<file path="config.mk">
export PLATFORM = ihp-sg13g2
export DESIGN_NAME = easyaxi_rd_queue
export DESIGN_NICKNAME = d
export VERILOG_FILES = /design/src/rtl/easyaxi_rd_queue_pkg.sv /design/src/rtl/easyaxi_rd_queue_arb.sv /design/src/rtl/easyaxi_rd_queue.sv
export SDC_FILE = /design/constraint.sdc
export NUM_CORES = 1
export LEC_CHECK = 0
export BUFFER_PORTS_ARGS = -buffer_cell sg13g2_buf_1
export CAP_MARGIN = 0
export CELL_PAD_IN_SITES_DETAIL_PLACEMENT = 0
export CELL_PAD_IN_SITES_GLOBAL_PLACEMENT = 2
export CORE_ASPECT_RATIO = 1.75
export CORE_MARGIN = 30
export CORE_UTILIZATION = 35
export DETAILED_ROUTE_END_ITERATION = 8
export GPL_ROUTABILITY_DRIVEN = 0
export PLACE_DENSITY = 0.63
export SETUP_SLACK_MARGIN = 0.4
export SLEW_MARGIN = 5
export SYNTH_ARGS = -nofsm -noshare
export SYNTH_HDL_FRONTEND = slang
export SYNTH_SLANG_ARGS = --single-unit
</file>
<file path="constraint.sdc">
create_clock -name clk -period 1.9 [get_ports clk]
set_input_delay 0.19 -clock clk [delete_from_list [all_inputs] [get_ports clk]]
set_output_delay 0.19 -clock clk [all_outputs]
set_load 0.02 [all_outputs]
</file>
<file path="src/rtl/easyaxi_rd_queue_pkg.sv">
`default_nettype none
// ============================================================================
// Module   : easyaxi_rd_queue_pkg
// Purpose  : Shared encodings for the EasyAXI read-request queue.
//            - entry state encoding (FREE / PEND / ISSUED)
//            - issue FSM state encoding
//            - AXI response codes
//            - response severity ranking helpers
// Ports    : none (package)
// Revision : 1.0 - initial release
// ============================================================================
package easyaxi_rd_queue_pkg;

  typedef enum logic [1:0] {
    ENT_FREE   = 2'd0,
    ENT_PEND   = 2'd1,
    ENT_ISSUED = 2'd2
  } ent_state_e;

  typedef enum logic [1:0] {
    ISS_IDLE = 2'd0,
    ISS_PICK = 2'd1,
    ISS_SEND = 2'd2
  } iss_state_e;

  localparam logic [1:0] RESP_OKAY   = 2'b00;
  localparam logic [1:0] RESP_EXOKAY = 2'b01;
  localparam logic [1:0] RESP_SLVERR = 2'b10;
  localparam logic [1:0] RESP_DECERR = 2'b11;

  // Severity rank: DECERR > SLVERR > EXOKAY > OKAY.
  function automatic logic [1:0] resp_rank(input logic [1:0] resp);
    case (resp)
      RESP_DECERR: return 2'd3;
      RESP_SLVERR: return 2'd2;
      RESP_EXOKAY: return 2'd1;
      default:     return 2'd0;
    endcase
  endfunction

  // Returns the more severe of two responses (ties keep the first).
  function automatic logic [1:0] resp_worst(input logic [1:0] a, input logic [1:0] b);
    return (resp_rank(b) > resp_rank(a)) ? b : a;
  endfunction

endpackage
`default_nettype wire

</file>
<file path="src/rtl/easyaxi_rd_queue_arb.sv">
`default_nettype none
// ============================================================================
// Module   : easyaxi_rd_queue_arb
// Purpose  : Round-robin index arbiter. When sche_en_i is high, it registers
//            the first set bit of queue_i after the previously granted
//            index, wrapping around. The result is valid on pointer_o in
//            the following cycle.
// Ports    : clk, rst_n      - clock, async active-low reset
//            queue_i         - request vector (one bit per entry)
//            sche_en_i       - schedule strobe
//            pointer_o       - granted index (registered)
// Revision : 1.0 - initial release
// ============================================================================
module easyaxi_rd_queue_arb #(
  parameter  int DEEP_NUM = 8,
  localparam int IDW      = $clog2(DEEP_NUM)
) (
  input  logic                clk,
  input  logic                rst_n,
  input  logic [DEEP_NUM-1:0] queue_i,
  input  logic                sche_en_i,
  output logic [IDW-1:0]      pointer_o
);

  logic [IDW-1:0] pointer_q;
  logic [IDW-1:0] pointer_d;
  logic [IDW-1:0] cand;

  // Scan from farthest to nearest offset so the nearest requester after
  // the last grant wins. DEEP_NUM is a power of two, so IDW-bit addition
  // wraps exactly; offset DEEP_NUM maps back to the last grant itself.
  always_comb begin
    pointer_d = pointer_q;
    cand      = '0;
    for (int k = DEEP_NUM; k >= 1; k--) begin
      cand = pointer_q + IDW'(k);
      if (queue_i[cand]) begin
        pointer_d = cand;
      end
    end
  end

  // Reset to the last index so the first grant starts from entry 0.
  always_ff @(posedge clk or negedge rst_n) begin
    if (!rst_n) begin
      pointer_q <= IDW'(DEEP_NUM - 1);
    end else if (sche_en_i) begin
      pointer_q <= pointer_d;
    end
  end

  assign pointer_o = pointer_q;

endmodule
`default_nettype wire

</file>
<file path="src/rtl/easyaxi_rd_queue.sv">
`default_nettype none
// ============================================================================
// Module   : easyaxi_rd_queue
// Purpose  : Outstanding read-request queue for the EasyAXI master. Stores up
//            to DEEP_NUM commands, issues them on AR in round-robin order,
//            and routes R beats back to the core by ID with the stored tag.
// Ports    : clk, rst_n                        - clock, async active-low reset
//            req_valid_i/req_ready_o, req_*_i  - core command
//            ar*_o / arready_i                 - AXI AR channel
//            rvalid_i, rid_i, rdata_i, rresp_i,
//            rlast_i / rready_o                - AXI R channel
//            rd_*_o                            - core return (no backpressure)
//            err_unexp_o                       - pulse on dropped R beat
// Config   : EASYAXI_RD_ERR_ACC_EN - when defined, each entry accumulates the
//            worst rresp and reports it on the rlast beat.
// Revision : 1.0 - initial release
// ============================================================================
module easyaxi_rd_queue
  import easyaxi_rd_queue_pkg::*;
#(
  parameter  int DEEP_NUM = 8,
  parameter  int ADDR_W   = 32,
  parameter  int DATA_W   = 32,
  parameter  int TAG_W    = 4,
  localparam int IDW      = $clog2(DEEP_NUM)
) (
  input  logic              clk,
  input  logic              rst_n,
  // core command
  input  logic              req_valid_i,
  output logic              req_ready_o,
  input  logic [ADDR_W-1:0] req_addr_i,
  input  logic [7:0]        req_len_i,
  input  logic [2:0]        req_size_i,
  input  logic [1:0]        req_burst_i,
  input  logic [TAG_W-1:0]  req_tag_i,
  // AR channel
  output logic              arvalid_o,
  input  logic              arready_i,
  output logic [IDW-1:0]    arid_o,
  output logic [ADDR_W-1:0] araddr_o,
  output logic [7:0]        arlen_o,
  output logic [2:0]        arsize_o,
  output logic [1:0]        arburst_o,
  // R channel
  input  logic              rvalid_i,
  output logic              rready_o,
  input  logic [IDW-1:0]    rid_i,
  input  logic [DATA_W-1:0] rdata_i,
  input  logic [1:0]        rresp_i,
  input  logic              rlast_i,
  // core return
  output logic              rd_valid_o,
  output logic [DATA_W-1:0] rd_data_o,
  output logic [1:0]        rd_resp_o,
  output logic              rd_last_o,
  output logic [TAG_W-1:0]  rd_tag_o,
  output logic              err_unexp_o
);

  // --------------------------------------------------------------------------
  // Entry storage
  // --------------------------------------------------------------------------
  ent_state_e        state_q [DEEP_NUM];
  logic [ADDR_W-1:0] addr_q  [DEEP_NUM];
  logic [7:0]        len_q   [DEEP_NUM];
  logic [2:0]        size_q  [DEEP_NUM];
  logic [1:0]        burst_q [DEEP_NUM];
  logic [TAG_W-1:0]  tag_q   [DEEP_NUM];

  logic [DEEP_NUM-1:0] free_vec;
  logic [DEEP_NUM-1:0] pend_vec;

  for (genvar gi = 0; gi < DEEP_NUM; gi++) begin : g_ent_vec
    assign free_vec[gi] = (state_q[gi] == ENT_FREE);
    assign pend_vec[gi] = (state_q[gi] == ENT_PEND);
  end

  // --------------------------------------------------------------------------
  // Allocation: lowest-index FREE entry
  // --------------------------------------------------------------------------
  logic [IDW-1:0] alloc_idx;
  logic           alloc_fire;

  always_comb begin
    alloc_idx = '0;
    for (int i = DEEP_NUM - 1; i >= 0; i--) begin
      if (free_vec[i]) begin
        alloc_idx = IDW'(i);
      end
    end
  end

  // Ready reflects the state at cycle start, so an entry freed this cycle
  // only becomes allocatable from the next cycle.
  assign req_ready_o = |free_vec;
  assign alloc_fire  = req_valid_i & req_ready_o;

  // --------------------------------------------------------------------------
  // Issue FSM and AR registers
  // --------------------------------------------------------------------------
  iss_state_e        iss_q;
  logic              arvalid_q;
  logic [IDW-1:0]    arid_q;
  logic [ADDR_W-1:0] araddr_q;
  logic [7:0]        arlen_q;
  logic [2:0]        arsize_q;
  logic [1:0]        arburst_q;

  logic           sche_en;
  logic [IDW-1:0] arb_ptr;
  logic           iss_fire;

  assign sche_en  = (iss_q == ISS_IDLE) && (|pend_vec);
  assign iss_fire = (iss_q == ISS_SEND) && arready_i;

  // The PEND vector sampled in IDLE keeps its bits until PICK because only
  // the issue handshake clears PEND, so arb_ptr always names a PEND entry.
  easyaxi_rd_queue_arb #(
    .DEEP_NUM (DEEP_NUM)
  ) u_arb (
    .clk       (clk),
    .rst_n     (rst_n),
    .queue_i   (pend_vec),
    .sche_en_i (sche_en),
    .pointer_o (arb_ptr)
  );

  always_ff @(posedge clk or negedge rst_n) begin
    if (!rst_n) begin
      iss_q     <= ISS_IDLE;
      arvalid_q <= 1'b0;
      arid_q    <= '0;
      araddr_q  <= '0;
      arlen_q   <= '0;
      arsize_q  <= '0;
      arburst_q <= '0;
    end else begin
      case (iss_q)
        ISS_IDLE: begin
          if (|pend_vec) begin
            iss_q <= ISS_PICK;
          end
        end
        ISS_PICK: begin
          arid_q    <= arb_ptr;
          araddr_q  <= addr_q[arb_ptr];
          arlen_q   <= len_q[arb_ptr];
          arsize_q  <= size_q[arb_ptr];
          arburst_q <= burst_q[arb_ptr];
          arvalid_q <= 1'b1;
          iss_q     <= ISS_SEND;
        end
        ISS_SEND: begin
          if (arready_i) begin
            arvalid_q <= 1'b0;
            iss_q     <= ISS_IDLE;
          end
        end
        default: begin
          arvalid_q <= 1'b0;
          iss_q     <= ISS_IDLE;
        end
      endcase
    end
  end

  assign arvalid_o = arvalid_q;
  assign arid_o    = arid_q;
  assign araddr_o  = araddr_q;
  assign arlen_o   = arlen_q;
  assign arsize_o  = arsize_q;
  assign arburst_o = arburst_q;

  // --------------------------------------------------------------------------
  // R channel classification
  // --------------------------------------------------------------------------
  logic       beat_ok;
  logic       beat_bad;
  logic       beat_free;
  logic [1:0] beat_resp;

  assign rready_o  = 1'b1;
  assign beat_ok   = rvalid_i && (state_q[rid_i] == ENT_ISSUED);
  assign beat_bad  = rvalid_i && !beat_ok;
  assign beat_free = beat_ok && rlast_i;

`ifdef EASYAXI_RD_ERR_ACC_EN
  logic [1:0] worst_q [DEEP_NUM];
  logic [1:0] worst_d;

  // The last beat reports the worst response including its own.
  assign worst_d   = resp_worst(worst_q[rid_i], rresp_i);
  assign beat_resp = rlast_i ? worst_d : rresp_i;

  always_ff @(posedge clk) begin
    if (alloc_fire) begin
      worst_q[alloc_idx] <= RESP_OKAY;
    end
    if (beat_ok) begin
      worst_q[rid_i] <= worst_d;
    end
  end
`else
  assign beat_resp = rresp_i;
`endif

  // --------------------------------------------------------------------------
  // Entry state and payload
  // --------------------------------------------------------------------------
  // Allocation touches only FREE entries, issue only the PEND entry on AR,
  // and free only an ISSUED entry, so the three writes never collide.
  always_ff @(posedge clk or negedge rst_n) begin
    if (!rst_n) begin
      for (int i = 0; i < DEEP_NUM; i++) begin
        state_q[i] <= ENT_FREE;
      end
    end else begin
      if (alloc_fire) begin
        state_q[alloc_idx] <= ENT_PEND;
      end
      if (iss_fire) begin
        state_q[arid_q] <= ENT_ISSUED;
      end
      if (beat_free) begin
        state_q[rid_i] <= ENT_FREE;
      end
    end
  end

  // Payload is qualified by entry state, so it needs no reset.
  always_ff @(posedge clk) begin
    if (alloc_fire) begin
      addr_q[alloc_idx]  <= req_addr_i;
      len_q[alloc_idx]   <= req_len_i;
      size_q[alloc_idx]  <= req_size_i;
      burst_q[alloc_idx] <= req_burst_i;
      tag_q[alloc_idx]   <= req_tag_i;
    end
  end

  // --------------------------------------------------------------------------
  // Core return registers
  // --------------------------------------------------------------------------
  logic              rd_valid_q;
  logic [DATA_W-1:0] rd_data_q;
  logic [1:0]        rd_resp_q;
  logic              rd_last_q;
  logic [TAG_W-1:0]  rd_tag_q;
  logic              err_unexp_q;

  always_ff @(posedge clk or negedge rst_n) begin
    if (!rst_n) begin
      rd_valid_q  <= 1'b0;
      rd_data_q   <= '0;
      rd_resp_q   <= '0;
      rd_last_q   <= 1'b0;
      rd_tag_q    <= '0;
      err_unexp_q <= 1'b0;
    end else begin
      rd_valid_q  <= beat_ok;
      rd_last_q   <= beat_free;
      err_unexp_q <= beat_bad;
      if (beat_ok) begin
        rd_data_q <= rdata_i;
        rd_resp_q <= beat_resp;
        rd_tag_q  <= tag_q[rid_i];
      end
    end
  end

  assign rd_valid_o  = rd_valid_q;
  assign rd_data_o   = rd_data_q;
  assign rd_resp_o   = rd_resp_q;
  assign rd_last_o   = rd_last_q;
  assign rd_tag_o    = rd_tag_q;
  assign err_unexp_o = err_unexp_q;

endmodule
`default_nettype wire
</file>
==> results_dict.tcl, run 1 <==
set metrics [dict create \
    fin_area_sq_um 51900 \
    metal4_length_um 1150 \
    synth_area_leaders "dfrbpq_1, mux2_1, mux4_1, buf_1, a21oi_1" \
    violations "fanout limit" \
    power.internal_mw 35.0 \
    ant_nets 0 \
    grtUsagemetal3_pct 11.6 \
    cts_root_buffer "buf_16" \
    die_w_um 321 \
    peakVddDrop_uv 12500 \
    slew_headroom_pct 77.8 \
    worstMarginPinSlew_ns 0.557 \
    netlist_area_sq_um 41800 \
    insertedDiodeCount 0 \
    yosys_register_bits 503 \
    path_delay_family "simple AND/OR/NAND/NOR gates" \
    crit_type "reg -> reg" \
    end_kind "register" \
    post-route-util_pct 43.9 \
    seq_area_sq_um 24700 \
    dp_hpwl_um 68300 \
    clkTransAtPathRegs_ns 0.03 \
    clock_latency_ns 0.33 \
    worstRegToRegCells 10 \
    grt_pass1_wl_um 134000 \
    antenna_found_initial 1 \
    crit_buf_inv 3 \
    r2r-start "u_arb.pointer_o[0]" \
    place_area_sq_um 46000 \
    ys_warn_count 1 \
    cp_max_fo 8 \
    pwr_density_cell_nw_per_um2 886 \
    drv_fanout 1 \
    die_area_sq_um 166000 \
    avgSynthCellArea_sq_um 24.6 \
    crit_cells 10 \
    dr.pass1.iters 4 \
    synth_flop_cell "dfrbpq_1" \
    cts.sinks 503 \
    drive_above_1_share_pct 10.7 \
    hp-class "in -> reg" \
    max_clock_freq_mhz 650 \
    pwr-share-comb_pct 29.2 \
    synth_seq_area_share_pct 58.9 \
    tns_ns 0 \
    portBuffers 182 \
    yosys.area.top_type_share_pct 58.9 \
    grt_max_degree 17 \
    metal3_length_um 41200 \
    worst_setup_path_start_kind "register" \
    fin_nets 2576 \
    cts_buffers 80 \
    clk_path_buf_depth 3 \
    cp.required_ns 2.11 \
    via_count 14900 \
    grt_overflow_total 0 \
    cap_violations 0 \
    yosysTopAreaCell "dfrbpq_1" \
    drt_iter0_markers 626 \
    power_switching_mw 11.1 \
    grt_pass1_vias 16268 \
    coreArea_sq_um 118000 \
    route.layer.metal2.wl_um 50000 \
    yosysUniqueCellTypes 33 \
    multi_input_area_sq_um 15400 \
    cts_max_level 4 \
    p_sw_share_pct 24.0 \
    hold_viol_final 0 \
    io-pin-count 184 \
    cts_tree "done" \
    dieHeight_um 517 \
    pwr-share-clk_pct 20.6 \
    route.detailed.drc 0 \
    finClkSkew_ns 0.00977 \
    crit_slowest_cell "or4_1" \
    start_util_pct 35.4 \
    seq_power_share_pct 50.2 \
    setup_violations 0 \
    critPathArrivalTime_ns 1.75 \
    crit_path_start "u_arb.pointer_o[0]" \
    grtUsageTotal_pct 7.21 \
    via_per_inst 6.00 \
    grt_use_metal2_pct 17.8 \
    synth_common_cells "dfrbpq_1, mux2_1, buf_1" \
    routed_wl_um 92300 \
    cp_cell_sequence "buf_8, nor2b_2, buf_1, a22oi_1, nand2_1, a21o_1, or4_1, o21ai_1, buf_2, mux2_1" \
    outcome "finished with violations" \
    worstHoldStart "rresp_i[0]" \
    post_drt_wl_per_cell_um 37.2 \
    p_leak_nw 4520 \
    drv_slew 0 \
    whs_path_depth 2 \
    period_needed_ns 1.54 \
    area_growth_pct 24.3 \
    rsz0062_at_grt "true" \
    num-fill-cells 6779 \
    n_tap_cell 0 \
    rows 120 \
    synth_most_common_cell "dfrbpq_1" \
    metal4_usage_pct 0.0356 \
    syn_inst 1698 \
    grt_busiest_layer "Metal2" \
    period_share_pct 81.0 \
    max_stage_delay_ns 0.26 \
]
area by class of cell:
type | count | share of cell area, %
tie cells | 393 | 5.49
multi-input cells | 980 | 29.6
flip-flops and latches | 503 | 47.5
clock buffers | 81 | 7.07
inverters | 22 | 0.251
clock inverters | 1 | 0.0105
repair buffers | 504 | 10.1
flip-flops by register name, indices dropped and copies added (netlist names):
register and count:
u_arb.pointer_o 3, arsize_o 3, iss_q 2, tag_q 32
state_q 16, addr_q 256, arlen_o 8, araddr_o 32
rd_resp_o 2, size_q 24, len_q 64, rd_last_o 1
arburst_o 2, rd_data_o 32, arvalid_o 1, err_unexp_o 1
arid_o 3, rd_valid_o 1, rd_tag_o 4, burst_q 16
layer usage:
metal	vias up	part of all wire, %
Metal3	177	45
Metal5	-	0.014
Metal1	7770	-
Metal2	6951	54
Metal4	2	1.2
placed cells by master, fill, tap and decap left out, drive strengths merged:
cell         instances
a21o                13
dlygate4sd3         36
or2                  6
buf                549
mux2               488
a22oi               70
nand2b              11
mux4                62
nand4                5
dfrbpq             503
o21ai               48
or4                  1
nor2b               18
nor2                40
nor3                19
nand2               51
and3                 1
inv                 23
or3                  1
and2                40
nand3                3
a21oi               85
a221oi              11
xnor2                2
nor4                 4
and4                 1
tiehi              393
power by group through the flow:
stage | clock [mW] | combinational (mW) | sequential [mW]
6_report | 9.47 | 13.4 | 23.1
3_3_place_gp | 0 | 12.4 | 23.2
2_1_floorplan | 0 | 9.06 | 22.9
5_1_grt | 10.0 | 14.7 | 23.5
4_1_cts | 9.61 | 13.1 | 23.2
3_5_place_dp | 0 | 12.4 | 23.3
repair_timing:
action                                  4_1_cts  5_1_grt
resized for setup                            99      105
setup buffers                                34       40
pin swaps                                     8       21
hold endpoints to repair                     35        1
hold buffers                                 35        1
endpoints found under the setup margin      296      343
worst register-to-register path, delay by kind of cell (launching register included):
kind / cells / stage delay, ns
compound gates: 3 / 0.34
flops: 1 / 0.19
simple gates: 3 / 0.46
mux: 1 / 0.16
buf+inv: 3 / 0.29
metrics by stage:
step | hold WS [ns] | cells | power [mW] | worst slack (ns)
2_1_floorplan | 0.272 | 2090 | 32.0 | 0.378
3_3_place_gp | 0.272 | 2292 | 35.6 | 0.138
3_5_place_dp | 0.275 | 2292 | 35.7 | 0.146
4_1_cts | 0.00179 | 2443 | 45.8 | 0.308
5_1_grt | 0.00165 | 2484 | 48.2 | 0.276
6_report | 0.0789 | 2484 | 46.0 | 0.361
final timing paths:
check	endpoint	slack, ns
worst max-delay path	u_arb.pointer_o[2]	0.36
max in group asynchronous	araddr_o[13]	1.11
min in group asynchronous	rd_data_o[22]	0.17
worst max register to register	u_arb.pointer_o[2]	0.36
worst min-delay path	rd_resp_o[0]	0.08
worst min register to register	arburst_o[0]	0.28
logic make-up after synthesis:
family,synth area share (%)
xor+xnor,0.0694
compound gates,5.48
mux,26.8
simple gates,4.07
buf+inv,4.58
flops,58.9
other cells,0.0174
No activity file was read; power rests on OpenSTA's default activity.
==> run 2, diff against run 1 <==
==> constraint.sdc (replaced) <==
create_clock -name clk -period 1.58 [get_ports clk]
set_input_delay 0.158 -clock clk [delete_from_list [all_inputs] [get_ports clk]]
set_output_delay 0.158 -clock clk [all_outputs]
set_load 0.02 [all_outputs]
==> run 2 against run 1 <==
The run ends with fanout limit, setup timing unresolved. Final cell count up 3.9%. Global-route usage up 0.059 points. Flip-flop and latch count stayed put. Power is 26% higher. Critical endpoint unchanged. Largest power group unchanged.
==> results_dict.tcl, run 2 (synthesis results as in run 1) <==
set metrics [dict create \
    dr.pass1.iters 5 \
    portBuffers 182 \
    cts_buffers 80 \
    start_util_pct 35.4 \
    crit_type "reg -> reg" \
    setup_violations 1 \
    p_total_mw 57.9 \
    pwr-share-clk_pct 19.7 \
    clk_path_buf_depth 3 \
    cp_max_fo 5 \
    crit_path_frequent_cell "mux2_1" \
    max_clock_freq_mhz 631 \
    via_count 15262 \
    crit_slowest_cell "mux4_1" \
    io-pin-count 184 \
    power.internal_mw 44.1 \
    via_per_inst 5.91 \
    die_w_um 321 \
    final_cell_mix "dfrbpq_1, mux2_1, tiehi" \
    rows 120 \
    crit_buf_inv 1 \
    routed_wl_um 93000 \
    hold_viol_final 0 \
    slew_headroom_pct 88.1 \
    clkTransAtPathRegs_ns 0.03 \
    setup_ws_ns -0.00392 \
    cp.required_ns 1.78 \
    seq_area_sq_um 24700 \
    finalHoldWorstSlack_ns 0.124 \
    cts_max_level 4 \
    power_switching_mw 13.8 \
    reg.largest.list "addr_q x256, len_q x64" \
    cts.sinks 503 \
    drv_fanout 1 \
    peakVddDrop_uv 21200 \
    largest_reg_flops 256 \
    hp-class "in -> reg" \
    worstMarginPinSlew_ns 0.297 \
    drt_iter0_markers 551 \
    grtUsageTotal_pct 7.27 \
    pre_cts_ws_ns -0.0508 \
    outcome "finished with violations" \
    p_sw_share_pct 23.8 \
    worst_setup_path_start_kind "register" \
    layout_commonest_cell "dfrbpq_1" \
    route.detailed.drc 0 \
    p_leak_nw 4400 \
    max_stage_delay_ns 0.25 \
    area_growth_pct 32.9 \
    grt_pass1_wl_um 136000 \
    end_kind "register" \
    seq_power_share_pct 47.9 \
    grt_max_degree 17 \
    period_needed_ns 1.58 \
    coreArea_sq_um 118000 \
    drv_slew 0 \
    antenna_found_initial 0 \
    grt_pass1_vias 16861 \
    critPathArrivalTime_ns 1.79 \
    dp_hpwl_um 68700 \
    rsz0062_at_grt "true" \
    die_area_sq_um 166000 \
    cts_tree "done" \
    clock_latency_ns 0.34 \
    cap_violations 0 \
    num-fill-cells 6509 \
    pwr-share-comb_pct 32.4 \
    grt_overflow_total 0 \
    ant_nets 0 \
    violations "fanout limit, setup timing" \
    finClkSkew_ns 0.0202 \
    post_drt_wl_per_cell_um 36.0 \
    drive_above_1_share_pct 15.1 \
    dieHeight_um 517 \
    multi_input_area_sq_um 15600 \
    cp_cell_sequence "buf_8, mux4_1, mux2_1, or3_1, or4_1, o21ai_1, mux2_1" \
    regMostFlops "addr_q" \
    cts_root_buffer "buf_16" \
    insertedDiodeCount 0 \
    path_delay_family "multiplexers" \
    pwr_density_cell_nw_per_um2 1040 \
    n_tap_cell 0 \
    period_share_pct 100 \
    fin_nets 2673 \
]
run 2: cell count changes in the layout (fill, tap and decap cells not counted), moves of 4 or more:
| cell | delta |
|---|---|
| buf_8 | +53 |
| buf_16 | +49 |
| a21oi_1 | -22 |
| a21oi_2 | +22 |
| buf_2 | -15 |
| buf_1 | +9 |
| nor3_1 | -8 |
| nor3_2 | +8 |
| nor2_1 | -4 |
| nor2_2 | +4 |
run 2: cell type report:
| type | count | area share, % |
|---|---|---|
| Inverter | 22 | 0.235 |
| Clock inverter | 1 | 0.00979 |
| Timing Repair Buffer | 601 | 15.6 |
| Tie cell | 393 | 5.13 |
| Multi-Input combinational cell | 980 | 28.1 |
| Clock buffer | 81 | 6.61 |
| Sequential cell | 503 | 44.4 |
run 2: per-layer routing:
layer / wire length [um] / vias to the layer above / track usage [%]
Metal2: 50300 / 7109 / 17.7
Metal1: - / 7967 / -
Metal5: 0 / - / 0
Metal3: 41200 / 186 / 11.8
Metal4: 1460 / 0 / 0.221
run 2: repair_timing:
item	in CTS	in global routing
resized for setup	198	172
hold buffers	36	1
setup buffers	40	71
hold endpoints to repair	36	1
setup endpoints to repair	444	459
pin swaps	23	35
run 2: worst paths after layout:
kind	startpoint	to	slack [ns]	cells after the start
min	req_len_i[7]	len_q[2][7]	0.12	2
min in group asynchronous	rst_n	rd_data_o[31]	0.35	2
max in group asynchronous	rst_n	araddr_o[12]	0.79	4
min reg2reg	arburst_o[1]	arburst_o[1]	0.28	2
max reg2reg	u_arb.pointer_o[0]	u_arb.pointer_o[2]	-0.004	7
max	u_arb.pointer_o[0]	u_arb.pointer_o[2]	-0.004	7
run 2: power by group through the flow:
stage                     Sequential, mW  Combinational (mW)  Clock (mW)
after global routing                28.2                20.3        12.0
after global placement              27.8                15.8           0
after CTS                           27.8                17.5        11.5
after detailed placement            27.9                15.8           0
final                               27.7                18.8        11.4
after floorplan                     27.6                11.4           0
run 2: stage by stage:
step,std cells,utilization [%],setup TNS [ns],cell area (sq um)
after detailed placement,2351,40.1,-0.199,47400
after floorplan,2090,-,0,45600
final,2581,47.0,-0.00392,55600
after global placement,2351,40.1,-0.0274,47400
after CTS,2509,45.1,0,53400
after global routing,2581,47.0,-1.41,55600
run 2: worst register-to-register path, delay by kind of cell (launching register included):
kind / cells / stage delay (ns)
AO/OA/AOI/OAI: 1 / 0.20
buffers and inverters: 1 / 0.10
flip-flops: 1 / 0.22
multiplexers: 3 / 0.59
AND/OR/NAND/NOR: 2 / 0.34
